--- src/rtl/mips_bus_pkg.sv ---
// Shared types for the MIPS Avalon-MM load/store unit: access sizes, FSM states
// and the byte-lane mask helper.
package mips_bus_pkg;

  typedef enum logic [1:0] {
    SZ_BYTE  = 2'd0,
    SZ_HALF  = 2'd1,
    SZ_WORD  = 2'd2,
    SZ_DWORD = 2'd3
  } size_e;

  typedef enum logic [1:0] {
    IDLE   = 2'd0,
    ACCESS = 2'd1,
    RESP   = 2'd2
  } state_e;

  function automatic logic [3:0] size_bytes(input size_e sz);
    case (sz)
      SZ_BYTE:  size_bytes = 4'd1;
      SZ_HALF:  size_bytes = 4'd2;
      SZ_WORD:  size_bytes = 4'd4;
      SZ_DWORD: size_bytes = 4'd8;
      default:  size_bytes = 4'd1;
    endcase
  endfunction

  // Unshifted byteenable pattern; the caller truncates to its lane count.
  function automatic logic [7:0] be_base(input size_e sz);
    case (sz)
      SZ_BYTE:  be_base = 8'h01;
      SZ_HALF:  be_base = 8'h03;
      SZ_WORD:  be_base = 8'h0F;
      SZ_DWORD: be_base = 8'hFF;
      default:  be_base = 8'h01;
    endcase
  endfunction

endpackage

--- src/rtl/mips_bus_lane_extract.sv ---
// Load-data lane extraction: shifts the addressed lane down to bit 0, keeps
// the access width and fills the upper bits with zeros or the sign bit.
module mips_bus_lane_extract
  import mips_bus_pkg::*;
#(
  parameter int DATA_W = 32,
  parameter int LW     = $clog2(DATA_W / 8)
) (
  input  logic [DATA_W-1:0] i_readdata,
  input  logic [LW-1:0]     i_lane,
  input  size_e             i_size,
  input  logic              i_signed,
  output logic [DATA_W-1:0] o_rdata
);

  logic [DATA_W-1:0] w_shift;
  logic              w_msb;
  logic              w_fill;
  int                w_nbits;

  always_comb begin
    w_shift = i_readdata >> {i_lane, 3'b000};
    w_nbits = DATA_W;
    w_msb   = 1'b0;
    o_rdata = '0;
    case (i_size)
      SZ_BYTE:  begin w_nbits = 8;      w_msb = w_shift[7];        end
      SZ_HALF:  begin w_nbits = 16;     w_msb = w_shift[15];       end
      SZ_WORD:  begin w_nbits = 32;     w_msb = w_shift[31];       end
      SZ_DWORD: begin w_nbits = DATA_W; w_msb = w_shift[DATA_W-1]; end
      default:  begin w_nbits = DATA_W; w_msb = 1'b0;              end
    endcase
    w_fill = i_signed & w_msb;
    for (int i = 0; i < DATA_W; i++) begin
      o_rdata[i] = (i < w_nbits) ? w_shift[i] : w_fill;
    end
  end

endmodule

--- src/rtl/mips_bus_lsu.sv ---
// Load/store unit bridging the multicycle MIPS core to an Avalon-MM master:
// lane alignment, byteenables, load extension, misalignment and stall timeout.
module mips_bus_lsu
  import mips_bus_pkg::*;
#(
  parameter int ADDR_W  = 32,
  parameter int DATA_W  = 32,
  parameter int TIMEOUT = 0
) (
  input  logic                  i_clk,
  input  logic                  i_reset,
  input  logic                  i_req_valid,
  output logic                  o_req_ready,
  input  logic                  i_req_write,
  input  logic [1:0]            i_req_size,
  input  logic                  i_req_signed,
  input  logic [ADDR_W-1:0]     i_req_addr,
  input  logic [DATA_W-1:0]     i_req_wdata,
  output logic                  o_resp_valid,
  output logic [DATA_W-1:0]     o_resp_rdata,
  output logic                  o_resp_error,
  output logic [ADDR_W-1:0]     o_address,
  output logic                  o_read,
  output logic                  o_write,
  input  logic                  i_waitrequest,
  output logic [DATA_W-1:0]     o_writedata,
  output logic [DATA_W/8-1:0]   o_byteenable,
  input  logic [DATA_W-1:0]     i_readdata
);

  localparam int NB    = DATA_W / 8;
  localparam int LW    = $clog2(NB);
  localparam int CNT_W = (TIMEOUT > 1) ? $clog2(TIMEOUT + 1) : 1;

  state_e            r_state;
  state_e            w_next;
  logic [ADDR_W-1:0] r_address;
  logic [NB-1:0]     r_byteenable;
  logic [DATA_W-1:0] r_writedata;
  logic              r_read;
  logic              r_write;
  logic              r_resp_valid;
  logic              r_resp_error;
  logic [DATA_W-1:0] r_resp_rdata;
  logic [CNT_W-1:0]  r_cnt;
  logic [LW-1:0]     r_lane;
  size_e             r_size;
  logic              r_signed;

  logic [LW-1:0]     w_lane;
  size_e             w_size;
  logic [7:0]        w_be_wide;
  logic [NB-1:0]     w_be;
  logic              w_misaligned;
  logic              w_timeout;
  logic [DATA_W-1:0] w_ext_rdata;

  assign w_lane       = i_req_addr[LW-1:0];
  assign w_size       = size_e'(i_req_size);
  assign w_be_wide    = be_base(w_size);
  assign w_be         = w_be_wide[NB-1:0] << w_lane;
  // A dword on a 32-bit bus can never be serviced in one beat.
  assign w_misaligned = ((w_lane & LW'(size_bytes(w_size) - 4'd1)) != '0) ||
                        ((w_size == SZ_DWORD) && (DATA_W == 32));
  assign w_timeout    = (TIMEOUT > 0) && i_waitrequest &&
                        (r_cnt == CNT_W'(TIMEOUT - 1));

  mips_bus_lane_extract #(
    .DATA_W (DATA_W),
    .LW     (LW)
  ) u_extract (
    .i_readdata (i_readdata),
    .i_lane     (r_lane),
    .i_size     (r_size),
    .i_signed   (r_signed),
    .o_rdata    (w_ext_rdata)
  );

  always_comb begin
    w_next = r_state;
    case (r_state)
      IDLE: begin
        if (i_req_valid) begin
          w_next = w_misaligned ? RESP : ACCESS;
        end else begin
          w_next = IDLE;
        end
      end
      ACCESS: begin
        if (!i_waitrequest || w_timeout) begin
          w_next = RESP;
        end else begin
          w_next = ACCESS;
        end
      end
      RESP:    w_next = IDLE;
      default: w_next = IDLE;
    endcase
  end

  always_ff @(posedge i_clk) begin
    if (i_reset) begin
      r_state      <= IDLE;
      r_address    <= '0;
      r_byteenable <= '0;
      r_writedata  <= '0;
      r_read       <= 1'b0;
      r_write      <= 1'b0;
      r_resp_valid <= 1'b0;
      r_resp_error <= 1'b0;
      r_resp_rdata <= '0;
      r_cnt        <= '0;
      r_lane       <= '0;
      r_size       <= SZ_BYTE;
      r_signed     <= 1'b0;
    end else begin
      r_state      <= w_next;
      r_resp_valid <= (w_next == RESP);
      case (r_state)
        IDLE: begin
          r_resp_error <= 1'b0;
          if (i_req_valid && w_misaligned) begin
            r_resp_error <= 1'b1;
            r_resp_rdata <= '0;
          end else if (i_req_valid) begin
            r_address    <= {i_req_addr[ADDR_W-1:LW], {LW{1'b0}}};
            r_byteenable <= w_be;
            r_writedata  <= i_req_wdata << {w_lane, 3'b000};
            r_read       <= ~i_req_write;
            r_write      <= i_req_write;
            r_lane       <= w_lane;
            r_size       <= w_size;
            r_signed     <= i_req_signed;
            r_cnt        <= '0;
          end
        end
        ACCESS: begin
          if (!i_waitrequest) begin
            r_read       <= 1'b0;
            r_write      <= 1'b0;
            r_resp_rdata <= r_read ? w_ext_rdata : '0;
            r_resp_error <= 1'b0;
            r_cnt        <= '0;
          end else if (w_timeout) begin
            r_read       <= 1'b0;
            r_write      <= 1'b0;
            r_resp_rdata <= '0;
            r_resp_error <= 1'b1;
            r_cnt        <= '0;
          end else if (TIMEOUT > 0) begin
            r_cnt <= r_cnt + CNT_W'(1);
          end
        end
        RESP: begin
          r_resp_error <= 1'b0;
        end
        default: begin
          r_resp_error <= 1'b0;
        end
      endcase
    end
  end

  assign o_req_ready  = (r_state == IDLE);
  assign o_resp_valid = r_resp_valid;
  assign o_resp_error = r_resp_error & r_resp_valid;
  assign o_resp_rdata = r_resp_rdata;
  assign o_address    = r_address;
  assign o_read       = r_read;
  assign o_write      = r_write;
  assign o_writedata  = r_writedata;
  assign o_byteenable = r_byteenable;

endmodule

--- config.mk ---
export PLATFORM = ihp-sg13g2
export DESIGN_NAME = mips_bus_lsu
export DESIGN_NICKNAME = d
export VERILOG_FILES = /design/src/rtl/mips_bus_pkg.sv /design/src/rtl/mips_bus_lane_extract.sv /design/src/rtl/mips_bus_lsu.sv
export SDC_FILE = /design/constraint.sdc
export NUM_CORES = 1
export LEC_CHECK = 0
export BUFFER_PORTS_ARGS = -buffer_cell sg13g2_buf_2
export CORE_MARGIN = 20
export CORE_UTILIZATION = 31
export CTS_BUF_LIST = sg13g2_buf_16
export DETAILED_ROUTE_END_ITERATION = 10
export GPL_ROUTABILITY_DRIVEN = 0
export GPL_TIMING_DRIVEN = 0
export PLACE_DENSITY = 0.56
export SLEW_MARGIN = 20
export SYNTH_ARGS = -nofsm -noshare
export SYNTH_HDL_FRONTEND = slang
export SYNTH_SLANG_ARGS = --single-unit
--- constraint.sdc ---
create_clock -name i_clk -period 1.4 [get_ports i_clk]
set_input_delay 0.07 -clock i_clk [delete_from_list [all_inputs] [get_ports i_clk]]
set_output_delay 0.07 -clock i_clk [all_outputs]
set_load 0.02 [all_outputs]
Word level (Yosys, flattened, before mapping)
Cells that the tools add are included.
Storage, ports and cells
  bits in registers: 109
  bits of input ports: 104
  output and inout port bits: 105
  word-level logic and storage cells: 129
Cells by class
  add/subtract/negate cells: 1
  order comparisons: 32
  eq/ne operators: 12
  shifts and indexed selects: 3
  mux-type cells: 53
  bitwise gates (word level): 5
  reduce and logical (&&, ||, !) cells: 11
Operator list (count)
  6-bit by 32-bit less-than comparator with 1-bit output (first input constant): 16
  5-bit by 32-bit less-than comparator with 1-bit output (first input constant): 8
  4-bit by 32-bit less-than comparator with 1-bit output (first input constant): 4
  32-bit 2-to-1 mux: 3
  32-bit one-hot mux with 3 select lines: 1
  3-bit by 32-bit less-than comparator with 1-bit output (first input constant): 2
  32-bit one-hot mux with 2 select lines: 1
  1-bit 2-to-1 mux: 38
  1-bit by 32-bit less-than comparator with 1-bit output (first input constant): 1
  2-bit by 32-bit less-than comparator with 1-bit output (first input constant): 1
  32-bit by 5-bit left shift with 32-bit output: 1
  32-bit by 5-bit >> shifter with 32-bit output: 1
  4-bit one-hot mux with 4 select lines: 1
  2-bit == test (second input constant): 5
  2-bit one-hot mux with 4 select lines: 1
  2-bit by 1-bit == test with 1-bit output (second input constant): 3
  2-bit zero test: 3
  2-bit 2-to-1 mux: 3
  2-bit inequality test (second input constant): 3
  1-bit one-hot mux with 2 select lines: 3
  3-bit AND reduction: 2
  2-bit one-hot mux with 2 select lines: 1
  4-bit AND reduction: 1
  2-bit nonzero test: 2
  10 further kinds: 12

Depth between registers and ports, before layout
Gate-level depths: netlist of run 1.
  word-level depth: 10
  gate-level depth with buffers: 9
  depth with buffers taken out: 5

Cells and area by module
From an unflattened synthesis of run 1, not the netlist that was laid out.
Second synthesis, totals
  cells, all modules: 689
  area, all modules: 11459.4 um^2
Modules (own cells, without submodules)
  mips_bus_lsu: times used 1, cells each 564, area an instance 10104.1 um^2
  mips_bus_lane_extract: times used 1, cells each 125, area an instance 1355.3 um^2

Least setup slack after synthesis of run 1
No wires, ideal clock.
  path type: register to register
  start point: register r_state[1]
  end point: register r_writedata[7], in the netlist o_writedata[7]
  setup time: 0.126 ns
  data arrival time: 1.105 ns
  setup slack: 0.169 ns
  cell stages (with the launch flop): 8
  period minus slack after synthesis: 1.231 ns
  path through: dfrbpq_1 -> nor2_1 -> and2_1 -> nor2b_1 -> buf_4 -> buf_8 -> nand3_1 -> a21oi_1
Between the ends
  longest elaborated chain between the ends: 2
RTL lines
  start, declared: line mips_bus_lsu.sv:35  | state_e r_state;
  start signal, assigned: line mips_bus_lsu.sv:117  | r_state <= w_next;
  2-bit zero test
  via o_req_ready: line mips_bus_lsu.sv:13  | output logic o_req_ready,
  3-bit AND reduction (no line)
  end signal, assigned: line mips_bus_lsu.sv:128  | r_writedata <= i_req_wdata << {w_lane, 3'b000};
  end, declared: line mips_bus_lsu.sv:39  | logic [DATA_W-1:0] r_writedata;
The timed path passes the listed nets, and every way through them passes these cells.
A chain may end at the register's enable or synchronous reset.

Worst setup path in the final report of run 1
  start point: input port i_waitrequest
  end point: register r_resp_rdata[31], in the netlist o_resp_rdata[31]
Between the ends
  longest elaborated chain between the ends: 2
RTL lines
  start, declared: line mips_bus_lsu.sv:25  | input logic i_waitrequest,
  2-bit inequality test (no line)
  3-bit AND reduction (no line)
  end signal, assigned: line mips_bus_lsu.sv:141  | r_resp_rdata <= r_read ? w_ext_rdata : '0;
  end, declared: line mips_bus_lsu.sv:44  | logic [DATA_W-1:0] r_resp_rdata;
Every way passes these cells.

==> results of run 1 <==
critical path, cell delays in order:
cell           delay [ns]
dlygate4sd3_1        0.38
buf_2                0.10
inv_1                0.07
nand3_1              0.10
buf_4                0.11
nor4_2               0.12
o21ai_1              0.08
buf_4                0.09
buf_8                0.07
buf_2                0.12
nand2_1              0.05
placed cells by master, fill, tap and decap left out, types with 2 or more instances in the layout:
cell type      Yosys  final
a21oi_1           90     90
mux2_1            35     35
nor3_1            20     20
buf_1             24     51
buf_8             12     14
nor4_2             2      2
a221oi_1           9      9
nand2b_1           9      9
o21ai_1           10     10
tielo              1      2
tiehi              1    108
dlygate4sd3_1      0     10
inv_1              4      8
nor2_1            43     42
a22oi_1           33     33
nor2b_1            3      2
nor2b_2            1      2
nand2_1          131    131
dfrbpq_1         108    107
nor3_2             2      2
and2_1            20     20
buf_4              8     10
buf_2              7    225
nand3_1           22     22
buf_16             0     17
power breakdown:
part           internal, mW  total, mW  switching [mW]
clock network          1.76       2.67           0.912
registers              4.31       4.34          0.0335
logic                 0.358      0.812           0.454
total                  6.43       7.83            1.40
sequential cells by signal, summed over array words and instances, names as in the netlist:
name	flops
r_resp_error	1
o_resp_rdata	32
r_size	2
o_write	1
o_writedata	32
r_signed	1
o_address	30
r_lane	2
o_byteenable	4
o_read	1
r_state	2
layer usage:
metal   global-route usage (%)  vias up  part of all wire [%]
Metal4                  0.0733        0                   1.3
Metal1                       -     2817                     -
Metal5                       0        -                     0
Metal2                    19.4     2352                    52
Metal3                    13.6       48                    47
per-stage QoR:
step           utilization [%]  hold slack [ns]  cell area (um^2)
3_3_place_gp              39.8            0.241             12700
2_1_floorplan                -            0.176             10900
4_1_cts                   43.6         0.000310             13900
3_5_place_dp              40.7            0.244             13000
6_report                  44.0           0.0235             14100
5_1_grt                   44.0          0.00469             14100
repair_timing:
| item | in CTS | in global routing |
|---|---|---|
| hold endpoints to repair | 5 | 6 |
| setup buffers | 1 | 3 |
| endpoints found under the setup margin | 43 | 81 |
| pin swaps | 1 | 1 |
| resized for setup | 10 | 14 |
| hold buffers | 5 | 5 |
how the worst min path moves through the flow:
stage	to	slack, ns	cells after the start
floorplan	o_address[10]	0.18	2
global route	o_address[27]	0.005	3
finish	o_address[29]	0.02	3
detailed placement	o_address[16]	0.24	3
global placement	o_address[19]	0.24	3
CTS	o_address[14]	0.0003	3
logic make-up after synthesis:
group | after synthesis
flip-flops | 108
buffers and inverters | 56
multiplexers | 35
AND/OR/NAND/NOR | 257
AO/OA/AOI/OAI | 143
other | 2
area by class of cell:
cell class,instances,area (um^2)
Inverter,5,29.0
Buffer,51,653
Sequential cell,108,5290
Multi-Input combinational cell,435,4120
Clock inverter,4,21.8
Tie cell,110,798
Clock buffer,17,771
Timing Repair Buffer,259,2400
Fill cell,2004,17900
==> qor.yml, run 1 <==
route:
  avgRoutedWirePerCell_um: 29.9
  wl_metal2_um: 15400
  drtAntennaViolNets: 0
  drt_pass1_iterations: 4
  drc: 0
  wl_metal3_um: 13900
  vias: 5217
  drt-initial-drc-count: 186
  wirelength_um: 29600
  vias_per_cell: 5.28
  dr_wl_metal4_um: 377
logic_synthesis:
  synth_area_leader_cell: "dfrbpq_1"
  yosys_warnings: 1
  synth_simple_gate_area_share_pct: 20.5
  ys_ff_latch: 108
  synthMuxAreaShare_pct: 6.30
  synth_comb_area_leader: "simple AND/OR/NAND/NOR gates"
  avgSynthCellArea_um2: 16.8
  synth-compound-area-share_pct: 14.0
  syn_area_um2: 10100
  yosysMostFrequentCell: "nand2_1"
  synthTopCellsByArea: "dfrbpq_1 52%, nand2_1 9.4%, a21oi_1 8.1%"
  synth_flop_cell: "dfrbpq_1"
  synth_top_area_share_pct: 52.5
  synth_xor_area_share_pct: 0
  netlist_top_cells_count: "131 x nand2_1, 108 x dfrbpq_1, 90 x a21oi_1"
  ys_types: 29
  synthCells: 601
  synth-seq-area-share_pct: 52.5
global_route:
  grt_overflow: 0
  grt_pass1_wl_um: 42700
  grt_usage_pct: 8.12
  grt_max_degree: 17
  first_global_vias: 5581
  antenna_found_initial: 0
clock_tree:
  clkSinkCount: 108
  htree_levels: 4
  clk_latency_ns: 0.23
  cts_tree: "done"
  clockBufferDepth: 2
  cts-root-buf: "buf_16"
  cts_buffers: 17
  path_clk_slew_ns: 0.03
setup_path:
  start_kind: "input port"
  critPathCapture: "o_resp_rdata[31]"
  r2r_end: "o_writedata[12]"
  worstSetupPathType: "input port to flip-flop"
  endpoint_kind: "flip-flop"
  r2r_start: "r_state[1]"
  r2r_slack_ns: 0.15
  cp.required_ns: 1.50
  cp.arrival_ns: 1.36
  crit_path_start: "i_waitrequest"
  r2r_cells: 9
  cp_max_fo: 8
floorplan:
  fp.dieW_um: 220
  die_h_um: 220
  core_um2: 32000
  nWellTaps: 0
  start_util_pct: 31.5
  io_pins: 209
  rows: 47
  die_area_um2: 48600
status:
  violations: "max-fanout violations"
  status: "finished with violations"
placement:
  dp_slack_ns: -0.169
  hpwl_um: 24500
  port_buffers: 204
  placedCellCount: 954
pwr:
  leakage_nw: 1190
  finalPower_mw: 7.83
  cellPowerDensity_nw_per_um2: 556
  ir_worst_vdd_uv: 13100
sta:
  setup_violations: 0
  slew_headroom_pct: 86.0
  setup_tns_ns: 0
  timing.fmax_mhz: 795
  finClkSkew_ns: 0.0193
  final-max-slew-violation-count: 0
  worst_slack_ns: 0.141
  hold_viol_final: 0
  fin_crit_sh_pct: 89.9
  fin_crit_ns: 1.26
  rsz0062_at_grt: "no"
  drv_fanout: 1
  worstMarginPinSlew_ns: 0.351
layout:
  drive_above_1_share_pct: 28.0
  diodes: 0
  area_growth_pct: 39.7
  num-nets-final: 1091
  fin_cells: 989
hold_path:
  hold_class: "input port to flip-flop"
  min_from: "i_req_addr[29]"
run:
  cap_viol_max_count: 0
Note: power is estimated with default switching activity, not from simulation.
==> run 2, diff against run 1 <==
--- a/config.mk
+++ b/config.mk
@@ -6,13 +6,16 @@
 export NUM_CORES = 1
 export LEC_CHECK = 0
 export BUFFER_PORTS_ARGS = -buffer_cell sg13g2_buf_2
+export CELL_PAD_IN_SITES_DETAIL_PLACEMENT = 1
+export CELL_PAD_IN_SITES_GLOBAL_PLACEMENT = 2
 export CORE_MARGIN = 20
 export CORE_UTILIZATION = 31
 export CTS_BUF_LIST = sg13g2_buf_16
+export CTS_CLUSTER_DIAMETER = 60
 export DETAILED_ROUTE_END_ITERATION = 10
 export GPL_ROUTABILITY_DRIVEN = 0
 export GPL_TIMING_DRIVEN = 0
-export PLACE_DENSITY = 0.56
+export PLACE_DENSITY = 0.81
 export SLEW_MARGIN = 20
 export SYNTH_ARGS = -nofsm -noshare
 export SYNTH_HDL_FRONTEND = slang
==> run 2 against run 1 <==
  * The flow still finishes with violations (max-fanout violations)
  * Clock skew is 0.0026 ns higher
  * Critical endpoint is now o_writedata[4]
  * First-iteration DRC count is 37% higher
  * Count of clock-buffer cells in the layout stayed put
  * Critical path type is now flip-flop to flip-flop
  * Combinational power is 4.6% higher
  * Design area is 2.4% higher
  * Utilization is 1.1 points higher
  * Register-to-register slack worse by 0.04 ns
  * Largest cell class unchanged
  * Sequential power hardly changed
  * Clock power hardly changed
  * Maximum frequency is 2.1% lower
==> qor.yml, run 2 (same netlist as run 1, synthesis figures left out) <==
sta:
  worstMarginPinSlew_ns: 0.393
  setup_violations: 0
  slew_headroom_pct: 84.3
  timing.fmax_mhz: 778
  fin_crit_sh_pct: 91.8
  fin_crit_ns: 1.29
  setup_tns_ns: 0
  rsz0062_at_grt: "no"
  hold_viol_final: 0
  drv_fanout: 1
  final-max-slew-violation-count: 0
  finClkSkew_ns: 0.0219
pwr:
  ir_worst_vdd_uv: 15600
  finalPower_mw: 7.88
  p_comb_share_pct: 10.8
  netSwitchingFraction_pct: 18.1
  leakage_nw: 1100
  clkPwrFrac_pct: 34.1
  cellPowerDensity_nw_per_um2: 546
  p_switching_mw: 1.42
  seqPwrFrac_pct: 55.1
  internal-power_mw: 6.45
clock_tree:
  clk_latency_ns: 0.23
  cts_buffers: 17
  htree_levels: 4
  cts_tree: "done"
  clkSinkCount: 108
  path_clk_slew_ns: 0.03
  cts-root-buf: "buf_16"
  clockBufferDepth: 2
placement:
  hpwl_um: 25000
  port_buffers: 204
  placedCellCount: 954
setup_path:
  path_cells: "nor2_2 > and2_1 > nor2b_1 > buf_8 > buf_8 > buf_2 > nand3_1 > a21oi_1"
  r2r_start: "r_state[1]"
  critPathSlowestCell: "dfrbpq_1"
  path_buf_inv: 3
  cp.arrival_ns: 1.37
  cp_top_family: "simple AND/OR/NAND/NOR gates"
  start_kind: "flip-flop"
  worstSetupPathType: "flip-flop to flip-flop"
  endpoint_kind: "flip-flop"
  slowest_delay_ns: 0.22
  worst_path_most_repeated_cell: "buf_8"
  cp.required_ns: 1.48
  cp_max_fo: 8
  crit_path_start: "r_state[1]"
floorplan:
  core_um2: 32000
  die_h_um: 220
  rows: 47
  io_pins: 209
  nWellTaps: 0
  fp.dieW_um: 220
  die_area_um2: 48600
  start_util_pct: 31.5
route:
  drt_pass1_iterations: 4
  drt-initial-drc-count: 255
  wirelength_um: 30900
  drtAntennaViolNets: 0
  vias: 5401
  avgRoutedWirePerCell_um: 30.6
  vias_per_cell: 5.35
  drc: 0
layout:
  fin_cells: 1009
  most-common-layout-cells: "220 x buf_2, 131 x nand2_1, 108 x tiehi"
  area_growth_pct: 43.0
  layout_commonest_cell: "buf_2"
  finalCoreUtilization_pct: 45.1
  num-nets-final: 1111
  num-fill-cells: 2251
  drive_above_1_share_pct: 27.2
  diodes: 0
status:
  status: "finished with violations"
  violations: "max-fanout violations"
global_route:
  antenna_found_initial: 0
  grt_max_degree: 17
  grt_usage_pct: 8.35
  grt_overflow: 0
  grt_pass1_wl_um: 44300
  first_global_vias: 5812
run:
  cap_viol_max_count: 0
hold_path:
  min_from: "i_req_addr[2]"
  hold_class: "input port to flip-flop"
## run 2: changes by cell type in the layout (fill, tap and decap cells not counted), sizes merged
cell,delta
dlygate4sd3,+20
## run 2: timing repair
action                     4_1_cts  5_1_grt
setup endpoints to repair       21       58
hold buffers                    23        7
hold endpoints to repair        23        7
resized for setup                6       18
cloned                           0        0
setup buffers                    1        3
pin swaps                        1        4
## run 2: stage by stage
step | setup slack (ns) | area (um^2) | hold WS, ns
5_1_grt | 0.00250 | 14400 | 0.00471
3_3_place_gp | 0.119 | 12700 | 0.241
6_report | 0.115 | 14400 | 0.0249
2_1_floorplan | 0.169 | 10900 | 0.176
3_5_place_dp | -0.144 | 13000 | 0.246
4_1_cts | 0.0120 | 14200 | 0.00145
## run 2: power by group through the flow
stage	combinational (mW)	clock, mW	sequential, mW
after floorplan	0.386	0	4.42
final	0.849	2.69	4.34
after CTS	0.827	2.76	4.34
after global routing	0.932	2.86	4.34
after global placement	0.748	0	4.37
after detailed placement	0.782	0	4.38
## run 2: final timing paths
| kind | cells after the start | end | slack [ns] |
|---|---|---|---|
| setup / recovery | 8 | o_writedata[4] | 0.11 |
| hold / removal | 3 | o_address[2] | 0.02 |
| setup reg to reg | 8 | o_writedata[4] | 0.11 |
| hold reg to reg | 2 | o_writedata[27] | 0.29 |
## run 2: cell type report
type / count / area, um^2 / share of cell area [%]
flip-flops and latches: 108 / 5290 / 36.7
multi-input cells: 435 / 4120 / 28.5
repair buffers: 279 / 2740 / 19.0
tie cells: 110 / 798 / 5.54
clock buffers: 17 / 771 / 5.35
plain buffers: 51 / 653 / 4.53
inverters: 5 / 29.0 / 0.201
clock inverters: 4 / 21.8 / 0.151
## run 2: routing by layer
| metal | GRT usage (%) | routed length (um) | share of wire [%] | vias up |
|---|---|---|---|---|
| Metal1 | - | - | - | 2859 |
| Metal2 | 21.2 | 17000 | 55 | 2501 |
| Metal3 | 13.0 | 13600 | 44 | 41 |
| Metal4 | 0.156 | 331 | 1.1 | 0 |
| Metal5 | 0 | 0 | 0 | - |
## run 2: worst min-delay path: stages
cell     delay (ns)
buf_2          0.06
nand2_1        0.03
a21oi_1        0.05
==> run 3, diff against run 2 <==
--- a/config.mk
+++ b/config.mk
@@ -15,7 +15,7 @@
 export DETAILED_ROUTE_END_ITERATION = 10
 export GPL_ROUTABILITY_DRIVEN = 0
 export GPL_TIMING_DRIVEN = 0
-export PLACE_DENSITY = 0.81
+export PLACE_DENSITY_LB_ADDON = 0.1
 export SLEW_MARGIN = 20
 export SYNTH_ARGS = -nofsm -noshare
 export SYNTH_HDL_FRONTEND = slang
==> run 3 against run 2 <==
  * The run still ends with max-fanout violations unresolved
  * Wire length increased by 0.50%
  * Via count decreased by 2.6%
  * Worst hold slack lost 0.00095 ns
  * Die area did not move
  * Sequential cell count unchanged
  * Non-clock buffer count decreased by 19
  * First-iteration DRC count shrank 34%
  * Total power shrank 0.39%
  * Utilization shrank 0.99 points
  * Worst setup slack better by 0.0033 ns
  * Clock skew is 0.014 ns lower
  * Final cell count fell by 1.9%
  * Largest cell class unchanged
==> qor.yml, run 3 (same netlist as run 1, synthesis figures left out) <==
route:
  avgRoutedWirePerCell_um: 31.4
  drt-initial-drc-count: 168
  vias_per_cell: 5.31
  vias: 5259
  wirelength_um: 31100
  drtAntennaViolNets: 0
  drc: 0
  drt_pass1_iterations: 4
placement:
  port_buffers: 204
  dp_slack_ns: -0.158
  placedCellCount: 954
  hpwl_um: 26300
layout:
  num-nets-final: 1092
  fin_cells: 990
  num-fill-cells: 2258
  layout_commonest_cell: "buf_2"
  most-common-layout-cells: "224 x buf_2, 130 x nand2_1, 108 x tiehi"
  seqCellArea_um2: 5290
  multi_input_area_um2: 4130
  drive_above_1_share_pct: 27.9
  area_growth_pct: 39.9
  finalCoreUtilization_pct: 44.1
  diodes: 0
pwr:
  seqPwrFrac_pct: 55.3
  clkPwrFrac_pct: 34.2
  internal-power_mw: 6.43
  p_switching_mw: 1.42
  finalPower_mw: 7.85
  cellPowerDensity_nw_per_um2: 556
  leakage_nw: 1120
  p_comb_share_pct: 10.5
  netSwitchingFraction_pct: 18.1
  ir_worst_vdd_uv: 15700
sta:
  drv_fanout: 1
  slew_headroom_pct: 86.5
  setup_violations: 0
  hold_viol_final: 0
  timing.fmax_mhz: 780
  final-max-slew-violation-count: 0
  fin_crit_ns: 1.28
  worstMarginPinSlew_ns: 0.340
  fin_hold_ws_ns: 0.0240
  finClkSkew_ns: 0.00778
  worst_slack_ns: 0.118
  fin_crit_sh_pct: 91.6
clock_tree:
  cts-root-buf: "buf_16"
  clk_latency_ns: 0.22
  path_clk_slew_ns: 0.03
  clockBufferDepth: 2
  cts_buffers: 17
  htree_levels: 4
  clkSinkCount: 108
  cts_tree: "done"
floorplan:
  nWellTaps: 0
  io_pins: 209
  start_util_pct: 31.5
  die_area_um2: 48600
  core_um2: 32000
  fp.dieW_um: 220
  rows: 47
  die_h_um: 220
global_route:
  grt_pass1_wl_um: 45600
  grt_usage_pct: 8.54
  first_global_vias: 5976
  grt_overflow: 0
  antenna_found_initial: 0
  grt_max_degree: 17
setup_path:
  r2r_start: "r_state[1]"
  worstSetupPathType: "flip-flop to flip-flop"
  r2r_end: "o_writedata[0]"
  cp.required_ns: 1.48
  r2r_cells: 8
  start_kind: "flip-flop"
  cp_max_fo: 8
  cp.arrival_ns: 1.36
  r2r_slack_ns: 0.12
  endpoint_kind: "flip-flop"
hold_path:
  holdPathStages: 3
  min_from: "i_req_addr[27]"
  worstHoldEndpoint: "o_address[27]"
  hold_class: "input port to flip-flop"
run:
  cap_viol_max_count: 0
status:
  status: "finished with violations"
  violations: "max-fanout violations"
## run 3: cell type report
cell class / count / area share (%)
Inverter: 5 / 0.206
Clock inverter: 4 / 0.154
Sequential cell: 108 / 37.5
Timing Repair Buffer: 260 / 17.1
Clock buffer: 17 / 5.47
Tie cell: 110 / 5.66
Multi-Input combinational cell: 435 / 29.3
Buffer: 51 / 4.62
## run 3: worst max-delay path by stage
stage | startpoint | end | slack (ns) | depth (start not counted)
2_1_floorplan | r_state[1] | o_writedata[7] | 0.17 | 7
3_3_place_gp | r_state[1] | o_writedata[2] | 0.11 | 7
3_5_place_dp | r_state[1] | o_writedata[0] | -0.16 | 9
4_1_cts | r_state[1] | o_writedata[0] | 0.001 | 8
5_1_grt | r_state[0] | o_resp_rdata[27] | -0.008 | 9
6_report | r_state[1] | o_writedata[0] | 0.12 | 8
## run 3: worst max-delay path: stages, from the launching register on
cell and delay, ns:
dfrbpq_2 0.21, nor2_2 0.10, and2_1 0.15, nor2b_1 0.15, buf_8 0.13, buf_8 0.08, buf_2 0.12, nand3_1 0.10
a21oi_1 0.10
## run 3: through the flow
| step | cell area, um^2 | TNS [ns] |
|---|---|---|
| floorplan | 10900 | 0 |
| global placement | 12700 | 0 |
| detailed placement | 13000 | -5.49 |
| CTS | 13900 | 0 |
| global route | 14100 | -0.0134 |
| finish | 14100 | 0 |
## run 3: layer usage
metal   wire length (um)  track usage, %  up-vias
Metal5                 0               0        -
Metal4               295               0        0
Metal3             14600            14.3       41
Metal2             16200            20.5     2399
Metal1                 -               -     2819
## run 3: repair_timing
action | CTS | global route
resized for setup | 13 | 9
pin swaps | 1 | 1
setup buffers | 1 | 2
endpoints found under the hold margin | 0 | 12
setup endpoints to repair | 80 | 70
hold buffers | 0 | 12
## run 3: power by group through the flow
| stage | combinational [mW] | clock (mW) | sequential [mW] |
|---|---|---|---|
| 3_5_place_dp | 0.794 | 0 | 4.38 |
| 5_1_grt | 0.911 | 2.85 | 4.35 |
| 3_3_place_gp | 0.750 | 0 | 4.37 |
| 6_report | 0.825 | 2.68 | 4.34 |
| 2_1_floorplan | 0.386 | 0 | 4.42 |
| 4_1_cts | 0.803 | 2.74 | 4.34 |
